--- src/rtl/fproc_pkg.sv ---
// Shared definitions for the fproc measurement responder: id width, per-core
// FSM state encoding and the fixed response words for error exits.
package fproc_pkg;

  localparam int FPROC_ID_WIDTH = 8;
  localparam int FPROC_DATA_WIDTH = 32;

  typedef enum logic [1:0] {
    IDLE = 2'd0,
    WAIT = 2'd1,
    RESP = 2'd2
  } fproc_state_t;

  localparam logic [FPROC_DATA_WIDTH-1:0] TIMEOUT_DATA = '1;
  localparam logic [FPROC_DATA_WIDTH-1:0] BAD_ID_DATA = '0;

endpackage

--- src/rtl/fproc_meas_resp_if.sv ---
// Per-core fproc request/response bundle between the processor cores (master)
// and the measurement responder (slave), plus the responder's FSM state view.
interface fproc_meas_resp_if #(
  parameter int N_CORES = 4,
  parameter int DATA_WIDTH = 32
);

  // Request: fproc_enable[k] is a one-cycle pulse qualifying fproc_id slice k.
  // Response: fproc_ready[k] is a one-cycle pulse qualifying fproc_data slice k;
  // there is no back-pressure, and a core issues no new request until after its
  // ready pulse.
  logic [N_CORES-1:0]                          fproc_enable;
  logic [N_CORES*fproc_pkg::FPROC_ID_WIDTH-1:0] fproc_id;
  logic [N_CORES-1:0]                          fproc_ready;
  logic [N_CORES*DATA_WIDTH-1:0]               fproc_data;
  logic [N_CORES*2-1:0]                        state_dbg;

  modport master (
    output fproc_enable,
    output fproc_id,
    input  fproc_ready,
    input  fproc_data,
    input  state_dbg
  );

  modport slave (
    input  fproc_enable,
    input  fproc_id,
    output fproc_ready,
    output fproc_data,
    output state_dbg
  );

endinterface

--- src/rtl/fproc_core_port.sv ---
// One core's responder: request FSM, latched id, timeout counter, per-channel
// fresh flags and the registered response word.
module fproc_core_port
  import fproc_pkg::*;
#(
  parameter int N_MEAS         = 8,
  parameter int DATA_WIDTH     = 32,
  parameter int TIMEOUT_CYCLES = 1024,
  parameter int TMO_WIDTH      = 16
) (
  input  logic                      clk,
  input  logic                      reset,
  input  logic                      enable,
  input  logic [FPROC_ID_WIDTH-1:0] id,
  input  logic [N_MEAS-1:0]         meas_valid,
  input  logic [N_MEAS-1:0]         meas_bit,
  input  logic [N_MEAS-1:0]         meas_reg,
  output logic                      ready,
  output logic [DATA_WIDTH-1:0]     data,
  output logic                      bad_id_pulse,
  output logic                      timeout_pulse,
  output fproc_state_t              state
);

  localparam int IDX_W = (N_MEAS > 1) ? $clog2(N_MEAS) : 1;
  localparam bit TMO_EN = (TIMEOUT_CYCLES != 0);
  localparam logic [TMO_WIDTH-1:0] TMO_LAST =
    TMO_EN ? TMO_WIDTH'(TIMEOUT_CYCLES - 1) : '0;
  localparam logic [DATA_WIDTH-1:0] TMO_WORD =
    (DATA_WIDTH <= FPROC_DATA_WIDTH) ? DATA_WIDTH'(TIMEOUT_DATA) : '1;
  localparam logic [DATA_WIDTH-1:0] BAD_WORD =
    (DATA_WIDTH <= FPROC_DATA_WIDTH) ? DATA_WIDTH'(BAD_ID_DATA) : '0;

  fproc_state_t              state_q, state_d;
  logic [FPROC_ID_WIDTH-1:0] id_q, id_d;
  logic [TMO_WIDTH-1:0]      cnt_q, cnt_d;
  logic [N_MEAS-1:0]         fresh_q, fresh_d;
  logic [DATA_WIDTH-1:0]     data_q, data_d;
  logic                      id_ok;
  logic [IDX_W-1:0]          idx;

  assign id_ok = (int'(id_q) < N_MEAS);
  assign idx   = id_q[IDX_W-1:0];

  always_ff @(posedge clk or negedge reset) begin
    if (!reset) begin
      state_q <= IDLE;
      id_q    <= '0;
      cnt_q   <= '0;
      fresh_q <= '0;
      data_q  <= '0;
    end else begin
      state_q <= state_d;
      id_q    <= id_d;
      cnt_q   <= cnt_d;
      fresh_q <= fresh_d;
      data_q  <= data_d;
    end
  end

  always_comb begin
    state_d       = state_q;
    id_d          = id_q;
    cnt_d         = cnt_q;
    data_d        = data_q;
    fresh_d       = fresh_q | meas_valid;
    bad_id_pulse  = 1'b0;
    timeout_pulse = 1'b0;
    case (state_q)
      IDLE: begin
        if (enable) begin
          id_d    = id;
          cnt_d   = '0;
          state_d = WAIT;
        end
      end
      WAIT: begin
        if (!id_ok) begin
          state_d      = RESP;
          data_d       = BAD_WORD;
          bad_id_pulse = 1'b1;
        end else if (meas_valid[idx]) begin
          // The same-cycle strobe is the value consumed, so its fresh flag stays clear.
          state_d      = RESP;
          data_d       = DATA_WIDTH'(meas_bit[idx]);
          fresh_d[idx] = 1'b0;
        end else if (fresh_q[idx]) begin
          state_d      = RESP;
          data_d       = DATA_WIDTH'(meas_reg[idx]);
          fresh_d[idx] = 1'b0;
        end else if (TMO_EN && (cnt_q == TMO_LAST)) begin
          state_d       = RESP;
          data_d        = TMO_WORD;
          timeout_pulse = 1'b1;
        end else begin
          cnt_d = cnt_q + TMO_WIDTH'(1);
        end
      end
      RESP: begin
        state_d = IDLE;
        data_d  = '0;
      end
      default: begin
        state_d = IDLE;
        data_d  = '0;
      end
    endcase
  end

  assign ready = (state_q == RESP);
  assign data  = data_q;
  assign state = state_q;

endmodule

--- src/rtl/fproc_meas_resp.sv ---
// fproc responder top: shared channel result store, one request port per core,
// and sticky error flags collected from all ports.
module fproc_meas_resp
  import fproc_pkg::*;
#(
  parameter int N_CORES        = 4,
  parameter int N_MEAS         = 8,
  parameter int DATA_WIDTH     = 32,
  parameter int TIMEOUT_CYCLES = 1024,
  parameter int TMO_WIDTH      = 16
) (
  input  logic               clk,
  input  logic               reset,
  fproc_meas_resp_if.slave   fproc,
  input  logic [N_MEAS-1:0]  meas_valid,
  input  logic [N_MEAS-1:0]  meas_bit,
  output logic               err_bad_id,
  output logic               err_timeout
);

  logic [N_MEAS-1:0]  meas_reg;
  logic [N_CORES-1:0] bad_id_pulse;
  logic [N_CORES-1:0] timeout_pulse;

  always_ff @(posedge clk or negedge reset) begin
    if (!reset) begin
      meas_reg <= '0;
    end else begin
      meas_reg <= (meas_reg & ~meas_valid) | (meas_bit & meas_valid);
    end
  end

  for (genvar k = 0; k < N_CORES; k++) begin : g_core
    fproc_state_t core_state;

    fproc_core_port #(
      .N_MEAS         (N_MEAS),
      .DATA_WIDTH     (DATA_WIDTH),
      .TIMEOUT_CYCLES (TIMEOUT_CYCLES),
      .TMO_WIDTH      (TMO_WIDTH)
    ) u_port (
      .clk           (clk),
      .reset         (reset),
      .enable        (fproc.fproc_enable[k]),
      .id            (fproc.fproc_id[k*FPROC_ID_WIDTH +: FPROC_ID_WIDTH]),
      .meas_valid    (meas_valid),
      .meas_bit      (meas_bit),
      .meas_reg      (meas_reg),
      .ready         (fproc.fproc_ready[k]),
      .data          (fproc.fproc_data[k*DATA_WIDTH +: DATA_WIDTH]),
      .bad_id_pulse  (bad_id_pulse[k]),
      .timeout_pulse (timeout_pulse[k]),
      .state         (core_state)
    );

    assign fproc.state_dbg[2*k +: 2] = core_state;
  end

  // Error flags hold until reset so software can poll them after the fact.
  always_ff @(posedge clk or negedge reset) begin
    if (!reset) begin
      err_bad_id  <= 1'b0;
      err_timeout <= 1'b0;
    end else begin
      err_bad_id  <= err_bad_id | (|bad_id_pulse);
      err_timeout <= err_timeout | (|timeout_pulse);
    end
  end

endmodule

--- src/flat_wrapper.sv ---
// flat-port wrapper written by rule: the top's interface ports become plain ports
module fproc_meas_resp_flat import fproc_pkg::*;
#(
  parameter int N_CORES        = 4,
  parameter int N_MEAS         = 8,
  parameter int DATA_WIDTH     = 32,
  parameter int TIMEOUT_CYCLES = 1024,
  parameter int TMO_WIDTH      = 16
)
  (clk, reset, meas_valid, meas_bit, err_bad_id, err_timeout, fproc_fproc_enable, fproc_fproc_id, fproc_fproc_ready, fproc_fproc_data, fproc_state_dbg);
  fproc_meas_resp_if #(.N_CORES(N_CORES), .DATA_WIDTH(DATA_WIDTH)) fproc_i ();
  input  logic clk;
  input  logic reset;
  input  logic [N_MEAS-1:0] meas_valid;
  input  logic [N_MEAS-1:0] meas_bit;
  output logic err_bad_id;
  output logic err_timeout;
  input wire logic [$bits(fproc_i.fproc_enable)-1:0] fproc_fproc_enable;
  input wire logic [$bits(fproc_i.fproc_id)-1:0] fproc_fproc_id;
  output wire logic [$bits(fproc_i.fproc_ready)-1:0] fproc_fproc_ready;
  output wire logic [$bits(fproc_i.fproc_data)-1:0] fproc_fproc_data;
  output wire logic [$bits(fproc_i.state_dbg)-1:0] fproc_state_dbg;
  assign fproc_i.fproc_enable = fproc_fproc_enable;
  assign fproc_i.fproc_id = fproc_fproc_id;
  assign fproc_fproc_ready = fproc_i.fproc_ready;
  assign fproc_fproc_data = fproc_i.fproc_data;
  assign fproc_state_dbg = fproc_i.state_dbg;
  fproc_meas_resp #(.N_CORES(N_CORES), .N_MEAS(N_MEAS), .DATA_WIDTH(DATA_WIDTH), .TIMEOUT_CYCLES(TIMEOUT_CYCLES), .TMO_WIDTH(TMO_WIDTH)) u_core (.clk(clk), .reset(reset), .fproc(fproc_i), .meas_valid(meas_valid), .meas_bit(meas_bit), .err_bad_id(err_bad_id), .err_timeout(err_timeout));
endmodule
--- config.mk ---
export PLATFORM = ihp-sg13g2
export DESIGN_NAME = fproc_meas_resp_flat
export DESIGN_NICKNAME = d
export VERILOG_FILES = /design/src/rtl/fproc_pkg.sv /design/src/rtl/fproc_meas_resp_if.sv /design/src/rtl/fproc_core_port.sv /design/src/rtl/fproc_meas_resp.sv /design/src/flat_wrapper.sv
export SDC_FILE = /design/constraint.sdc
export NUM_CORES = 1
export LEC_CHECK = 0
export ABC_AREA = 0
export BUFFER_PORTS_ARGS = -buffer_cell sg13g2_buf_2
export CAP_MARGIN = 25
export CORE_ASPECT_RATIO = 2
export CORE_MARGIN = 25
export CORE_UTILIZATION = 40
export DETAILED_ROUTE_END_ITERATION = 10
export PLACE_DENSITY = 0.6
export SYNTH_ARGS = -nofsm -noshare
export SYNTH_HDL_FRONTEND = slang
export SYNTH_SLANG_ARGS = --single-unit
--- constraint.sdc ---
create_clock -name clk -period 2.15 [get_ports clk]
set_input_delay 0.43 -clock clk [delete_from_list [all_inputs] [get_ports clk]]
set_output_delay 0.43 -clock clk [all_outputs]
set_load 0.1 [all_outputs]
# Word level (Yosys, flattened, before mapping)
# Cells that the tools add are included.
[op_classes] add_sub_neg=4 magnitude_cmp=12 n_eq_ne=36 muxes=152 bitwise=22 n_reduce_logical=30
[op_table] op="32-bit 2-to-1 mux" count=16
[op_table] op="16-bit 2-to-1 mux" count=20
[op_table] op="32-bit one-hot mux with 2 select lines" count=4
[op_table] op="8-bit 2-to-1 mux" count=16
[op_table] op="16-bit one-hot mux with 2 select lines" count=4
[op_table] op="16-bit by 1-bit adder with 16-bit output (second input constant)" count=4
[op_table] op="16-bit by 10-bit == test with 1-bit output (second input constant)" count=4
[op_table] op="8-bit bitwise AND" count=6
[op_table] op="1-bit binary-select mux with 3-bit select" count=16
[op_table] op="1-bit 2-to-1 mux" count=48
[op_table] op="2-bit 2-to-1 mux" count=20
[op_table] op="2-bit inequality test (second input constant)" count=20
[op_table] op="8-bit NOT" count=5
[op_table] op="8-bit OR" count=5
[op_table] op="8-bit by 4-bit less-than comparator with 1-bit output (second input constant)" count=4
[op_table] op="2-bit AND reduction" count=12
[op_table] op="6-bit AND reduction" count=4
[op_table] op="5-bit inequality test (second input constant)" count=4
[op_table] op="3-bit by 4-bit less-than comparator with 1-bit output (second input constant)" count=4
[op_table] op="2-bit one-hot mux with 2 select lines" count=4
[op_table] op="1-bit demux with 3-bit select" count=4
[op_table] op="3-bit by 1-bit >= comparator with 1-bit output (second input constant)" count=4
[op_table] op="2-bit by 1-bit == test with 1-bit output (second input constant)" count=4
[op_table] op="2-bit == test (second input constant)" count=4
[op_table] op="other kinds (6)" count=20
[word_totals] ff_bits=274 inputBits=54 word_cells=279

# Depth between registers and ports, before layout
# Gate-level depths: netlist (run 1).
[depth] word_depth=10 depth_mapped=10 mapped_depth_nobuf=6

# Cells and area by module
# Synthesis (run 1) repeated with hierarchy kept, for this count alone.
[unflattened] hier_cells=897 hier_area_um2=15944.9
[by_module_without_submodules] mod="fproc_core_port (u_core.g_core[1].u_port ...)" n_inst=2 cells_each=221 area_per_inst_um2=3833.8 seq_area_each_um2=1763.6
[by_module_without_submodules] mod="fproc_core_port (u_core.g_core[3].u_port)" n_inst=1 cells_each=219 area_per_inst_um2=3804.8 seq_area_each_um2=1763.6
[by_module_without_submodules] mod="fproc_core_port (u_core.g_core[0].u_port)" n_inst=1 cells_each=214 area_per_inst_um2=3764.8 seq_area_each_um2=1763.6
[by_module_without_submodules] mod="fproc_meas_resp" n_inst=1 cells_each=22 area_per_inst_um2=707.6 seq_area_each_um2=489.9

# Worst setup path after synthesis (run 1)
# Ideal clock, no wire load.
[synth_path] path_kind="reg-to-reg" start="register u_core.g_core[1].u_port.state_q[0]" end="register u_core.g_core[1].u_port.cnt_q[4]" setup_ps=124 arrival_ps=1570 required_ps=2026 path_slack_ps=456 path_stages_with_launch=10 path_buffers=3 period_less_slack_ps=1694 cell_sequence="dfrbpq_1 > nor2b_2 > nand3_1 > buf_1 > or3_1 > buf_1 > buf_4 > nor4_1 > xnor2_1 > nor2_1"
[synth_via] elab_chain_cells=3 elab_cells_between_ends=10 classes_between="6 x eq/ne; 1 x mux; 3 x reduce/logical"
[synth_rtl] item="from (decl)" line_no="fproc_core_port.sv:34" text="fproc_state_t state_q, state_d;"
[synth_rtl] item="from (signal assigned)" line_no="fproc_core_port.sv:53" text="state_q <= state_d;"
[synth_rtl] item="2-bit by 1-bit == test with 1-bit output / 2-bit logical NOT (equally long branches)" line_no="fproc_core_port.sv:69" text="case (state_q)"
[synth_rtl] item="2-bit inequality test (no line) / 2-bit nonzero test (equally long branches)"
[synth_rtl] item="6-bit AND reduction (no line)"
[synth_rtl] item="to (signal assigned)" line_no="fproc_core_port.sv:55" text="cnt_q <= cnt_d;"
[synth_rtl] item="to (decl)" line_no="fproc_core_port.sv:36" text="logic [TMO_WIDTH-1:0] cnt_q, cnt_d;"
# Several ways; a longest one is shown, not always the timed one.
# A chain may end at the register's enable or synchronous reset.

# Final worst setup path (run 1)
[layout_path] start="register u_core.g_core[0].u_port.id_q[0]" end="register u_core.g_core[0].u_port.cnt_q[15]"
[layout_via] elab_chain_cells=4 elab_cells_between_ends=9 classes_between="1 x order compare; 3 x eq/ne; 4 x mux; 1 x reduce/logical"
[layout_rtl] item="from (decl)" line_no="fproc_core_port.sv:35" text="logic [FPROC_ID_WIDTH-1:0] id_q, id_d;"
[layout_rtl] item="from (signal assigned)" line_no="fproc_core_port.sv:54" text="id_q <= id_d;"
[layout_rtl] item="parallel branches: the longest is 3 deep, another holds 8-bit by 4-bit less-than comparator with 1-bit output"
[layout_rtl] item="6-bit AND reduction (no line) (*)"
[layout_rtl] item="to (signal assigned)" line_no="fproc_core_port.sv:55"
[layout_rtl] item="to (decl)" line_no="fproc_core_port.sv:36"
# Mark *: on every way between the ends. The select of a mux whose other input is x is not followed.

==> results.cfg, run 1 <==
[status]
violations = max-fanout violations
status = complete, but fails checks

[floorplan]
die_w_um = 194
pin_count = 196
start_util_pct = 40.8
row_count = 75
nWellTaps = 0
coreArea_um2 = 40600
die-area_um2 = 65400
fp.dieH_um = 338

[sta]
fin_ws_ns = 0.306
slew_violations = 0
fmax_mhz = 542
hold_violations = 0
tns_ns = 0
max-slew-margin-rel_pct = 84.6
clock_skew_ns = 0.00655
worstMarginPinSlew_ns = 0.386
min_period_ns = 1.84
setup_viol = 0
fanout_violations = 1
finalCritPeriodShare_pct = 85.8
rsz0062_at_grt = false

[logic_synthesis]
synth_top_area_share_pct = 45.6
synth_most_common_cell = dfrbpq_1
yosysUniqueCellTypes = 33
syn_area_per_cell_um2 = 16.4
yosys_warnings = 1
ys_seq_area_share_pct = 45.6
syn-num-nets = 1063
synthCells = 1009
ys.flop_type = dfrbpq_1
synth_area_leaders = dfrbpq_1 (46%), mux2_1 (7.2%), buf_1 (6.7%), nor2_1 (5.3%), mux4_1 (5.1%)
synth_common_cells = dfrbpq_1 (154), buf_1 (152), nor2_1 (120)
yosys.area.top_type = dfrbpq_1
synth-seq-cells = 154
synthesis.area_um2 = 16500

[grt]
grt_overflow = 0
track_usage_pct = 7.54
grt_antenna_before_repair = 0
grt_pass1_wl_um = 55100
grt_pass1_vias = 7487
grt_max_degree = 17

[drt]
drt_pass1_iterations = 5
viasPerCell = 6.36
route.vias.total = 7444
wl_metal2_um = 21000
drc_errors = 0
drt-initial-drc-count = 462
ant_nets = 0
metal3_length_um = 14700
wl_um = 37100
wire_per_inst_um = 31.7
dr_wl_metal4_um = 1290

[power_and_ir_drop]
p_per_area_nw_per_um2 = 520
swShare_pct = 20.7
pwr-share-comb_pct = 14.0
p_leak_nw = 1440
vdd_ir_drop_max_v = 0.00718
p_sw_mw = 2.11
p_int_mw = 8.11
clkPwrFrac_pct = 43.9
p_seq_share_pct = 42.1

[finish]
top_register = u_core.g_core.u_port.cnt_q
area_growth_pct = 19.1
finish.utilization_pct = 48.6
multi_input_area_um2 = 7180
n_antenna_cell = 0
nets = 1220
seq_area_um2 = 7540
largest_registers = u_core.g_core.u_port.cnt_q (64), u_core.g_core.u_port.fresh_q (32), u_core.g_core.u_port.id_q (32)
final_area_um2 = 19700
drive_above_1_share_pct = 23.1
largest_register_ffs = 64
num-fill-cells = 2345

[setup_path]
cp_num_buf_inv = 3
endpoint_kind = flop
cp.arrival_ns = 2.01
cp_max_fo = 8
worst-setup-path-type = flop to flop
cp_cell_sequence = buf_1 > mux2_1 > nor4_1 > nor4_1 > buf_1 > buf_1 > nor4_1 > a21o_1 > a21oi_1
slowest_stage = dfrbpq_1
start_kind = flop
critPathRequiredTime_ns = 2.32
critPathTopFamily = simple AND/OR/NAND/NOR gates
critPathMaxStageDelay_ns = 0.31

[run]
cap_violations = 0

[cts]
numCtsBuffers = 49
tritoncts = built
cts.sinks = 154
clk_pin_slew_ns = 0.02
insertion_delay_ns = 0.29
hold_buffers = 0
clockBufferDepth = 3
htree_levels = 5
cts_root_buf = buf_16
ctsResizeCount = 0
postCtsSetupBuffers = 0

[place]
place.gp.congestion = 0.581
placed_area_um2 = 17400
hpwl_um = 29600
numPortBuffers = 195
dp_worst_setup_slack_ns = 0.237

[hold_path]
hp-class = flop to flop
-- worst paths after layout --
kind	start	end	slack, ns	depth (start not counted)
setup / recovery	u_core.g_core[0].u_port.id_q[0]	u_core.g_core[0].u_port.cnt_q[15]	0.31	9
hold / removal	u_core.g_core[3].u_port.data[0]	u_core.g_core[3].u_port.data[0]	0.29	2
setup reg to reg	u_core.g_core[0].u_port.id_q[0]	u_core.g_core[0].u_port.cnt_q[15]	0.31	9
hold reg to reg	u_core.g_core[3].u_port.data[0]	u_core.g_core[3].u_port.data[0]	0.29	2
max in group asynchronous	reset	u_core.g_core[2].u_port.cnt_q[0]	1.07	4
min in group asynchronous	reset	u_core.g_core[0].u_port.fresh_q[6]	0.52	2
-- tightest hold or removal path, cell delays in order (launching register included) --
cell	delay, ns
dfrbpq_1	0.17
o21ai_1	0.04
nand2_1	0.04
-- logic make-up after synthesis --
| group | after synthesis | share of synthesized area (%) |
|---|---|---|
| xor gates and xnor gates | 23 | 2.02 |
| and+or+nand+nor | 396 | 22.0 |
| DFF | 154 | 45.6 |
| buffers and inverters | 223 | 10.9 |
| muxes | 88 | 12.3 |
| AOI/OAI and AO/OA | 125 | 7.12 |
-- power groups by stage --
stage	logic, mW	registers [mW]	clock network [mW]
6_report	1.43	4.31	4.49
5_1_grt	1.53	4.34	4.66
4_1_cts	1.43	4.31	4.52
3_5_place_dp	1.43	4.33	0
3_3_place_gp	1.42	4.33	0
2_1_floorplan	1.07	4.35	0
-- metal layers --
layer / track usage, % / share of wire [%]
Metal5: 0 / 0.17
Metal4: 0.0811 / 3.5
Metal3: 10.2 / 40
Metal2: 21.0 / 57
-- layout make-up --
class	count	area share, %
Inverter	31	0.866
Clock buffer	49	11.3
Clock inverter	6	0.166
Multi-Input combinational cell	632	36.5
Sequential cell	154	38.3
Timing Repair Buffer	298	12.9
-- cells in the final DEF (no fill, tap or decap), drive strengths merged --
master / synthesis / layout
nand4: 17 / 17
nor4: 28 / 28
or3: 17 / 17
and2: 22 / 22
and4: 6 / 6
a21oi: 69 / 69
or2: 10 / 10
buf: 192 / 347
o21ai: 43 / 43
dfrbpq: 154 / 154
inv: 31 / 37
nand3: 32 / 32
mux2: 66 / 66
xnor2: 23 / 23
mux4: 22 / 22
nand2b: 19 / 19
and3: 1 / 1
nor3: 29 / 29
a22oi: 6 / 6
nor2b: 27 / 27
nand3b: 5 / 5
a21o: 3 / 3
nor2: 120 / 120
nand2: 57 / 57
or4: 6 / 6
a221oi: 4 / 4
-- per-stage QoR --
stage | total power, mW | hold slack (ns) | cells
2_1_floorplan | 5.42 | 0.270 | 1009
3_3_place_gp | 5.75 | 0.283 | 1115
3_5_place_dp | 5.76 | 0.284 | 1115
4_1_cts | 10.3 | 0.277 | 1170
5_1_grt | 10.5 | 0.277 | 1170
6_report | 10.2 | 0.289 | 1170
No activity file was read; power rests on OpenSTA's default activity.
==> inputs of run 2 (changes only) <==
CTS_BUF_LIST = sg13g2_buf_8   (was not set)
==> results.cfg, run 2 (same netlist as run 1, synthesis figures left out) <==
[floorplan]
die_w_um = 194
coreArea_um2 = 40600
pin_count = 196
row_count = 75
start_util_pct = 40.8
fp.dieH_um = 338
nWellTaps = 0
die-area_um2 = 65400

[setup_path]
worst-setup-path-type = flop to flop
critPathRequiredTime_ns = 2.33
cp_cell_sequence = buf_1 > mux2_1 > nor4_1 > nor4_1 > buf_1 > buf_1 > nor4_1 > a21o_1 > a21oi_1
cp_max_fo = 8
cp.arrival_ns = 2.02
start_kind = flop
endpoint_kind = flop
critPathMaxStageDelay_ns = 0.31
critPathTopFamily = simple AND/OR/NAND/NOR gates
slowest_stage = dfrbpq_1
r2r_slack_ns = 0.32
cp_num_buf_inv = 3

[cts]
cts_root_buf = buf_8
insertion_delay_ns = 0.31
clk_pin_slew_ns = 0.03
clockBufferDepth = 3
tritoncts = built
ctsResizeCount = 0
postCtsSetupBuffers = 0
htree_levels = 5
cts.sinks = 154
hold_buffers = 0
numCtsBuffers = 49

[hold_path]
hp-class = flop to flop

[run]
cap_violations = 0

[sta]
finalCritPeriodShare_pct = 85.3
setup_viol = 0
fin_ws_ns = 0.315
min_period_ns = 1.83
fmax_mhz = 545
max-slew-margin-rel_pct = 83.1
hold_violations = 0
hold_slack_ns = 0.291
fanout_violations = 1
tns_ns = 0
worstMarginPinSlew_ns = 0.424
slew_violations = 0
clock_skew_ns = 0.00832
rsz0062_at_grt = false

[grt]
grt_pass1_vias = 7473
grt_antenna_before_repair = 0
grt_pass1_wl_um = 54800
grt_max_degree = 17
track_usage_pct = 7.45
grt_overflow = 0

[finish]
num-fill-cells = 2426
n_antenna_cell = 0
largest_register_ffs = 64
drive_above_1_share_pct = 23.1
nets = 1220
area_growth_pct = 12.6
largest_registers = u_core.g_core.u_port.cnt_q (64), u_core.g_core.u_port.fresh_q (32), u_core.g_core.u_port.id_q (32)
mostFrequentLayoutCell = buf_2
top_register = u_core.g_core.u_port.cnt_q
mostFrequentLayoutCells = buf_2 (201), dfrbpq_1 (154), nor2_1 (120), buf_1 (96), a21oi_1 (69)

[drt]
wl_metal2_um = 20900
drt-initial-drc-count = 466
drt_pass1_iterations = 4
dr_wl_metal4_um = 1210
drc_errors = 0
route.vias.total = 7417
metal3_length_um = 14700
ant_nets = 0
viasPerCell = 6.34
wire_per_inst_um = 31.4
wl_um = 36800

[status]
violations = max-fanout violations
status = complete, but fails checks

[power_and_ir_drop]
p_per_area_nw_per_um2 = 446
vdd_ir_drop_max_v = 0.00603
power_mw = 8.30
p_leak_nw = 1470

[place]
numPortBuffers = 195
dp_worst_setup_slack_ns = 0.237
hpwl_um = 29600
place.gp.congestion = 0.581
==> run 2: cell count changes in the layout (fill, tap and decap cells not counted) <==
cell / delta
buf_8: +49
buf_16: -49
==> run 2: metal layers <==
layer,up-vias,part of all wire (%),track usage (%)
Metal4,2,3.3,0.250
Metal1,3814,-,-
Metal3,154,40,10.1
Metal5,-,0.011,0
Metal2,3447,57,20.5
==> run 2: tightest hold or removal path: stages (launching register included) <==
cell and delay [ns]:
dfrbpq_1 0.18, a21oi_1 0.05, a221oi_1 0.03
==> run 2: path summary, 6_finish.rpt <==
path / startpoint / end / cells past startpoint
max in group asynchronous: reset / u_core.g_core[2].u_port.id_q[1] / 4
hold / removal: u_core.g_core[1].u_port.data[0] / u_core.g_core[1].u_port.data[0] / 2
setup reg to reg: u_core.g_core[0].u_port.id_q[0] / u_core.g_core[0].u_port.cnt_q[15] / 9
min in group asynchronous: reset / u_core.g_core[0].u_port.fresh_q[7] / 2
hold reg to reg: u_core.g_core[1].u_port.data[0] / u_core.g_core[1].u_port.data[0] / 2
setup / recovery: u_core.g_core[0].u_port.id_q[0] / u_core.g_core[0].u_port.cnt_q[15] / 9
==> run 2: layout make-up <==
type                            count  area, um2  share of cell area, %
Sequential cell                   154       7540                   40.5
Multi-Input combinational cell    632       7180                   38.6
Inverter                           31        171                  0.916
Timing Repair Buffer              298       2530                   13.6
Clock buffer                       49       1160                   6.21
Clock inverter                      6       32.7                  0.175
==> run 2: through the flow <==
step	util (%)	area [um2]	cells
final	45.9	18600	1170
after global routing	45.9	18600	1170
after CTS	45.9	18600	1170
after detailed placement	43.0	17400	1115
after global placement	43.0	17400	1115
after floorplan	-	16500	1009
==> run 2: power breakdown <==
group | switching, mW | internal [mW]
registers | 0.190 | 4.11
logic | 0.732 | 0.696
clock network | 0.898 | 1.67
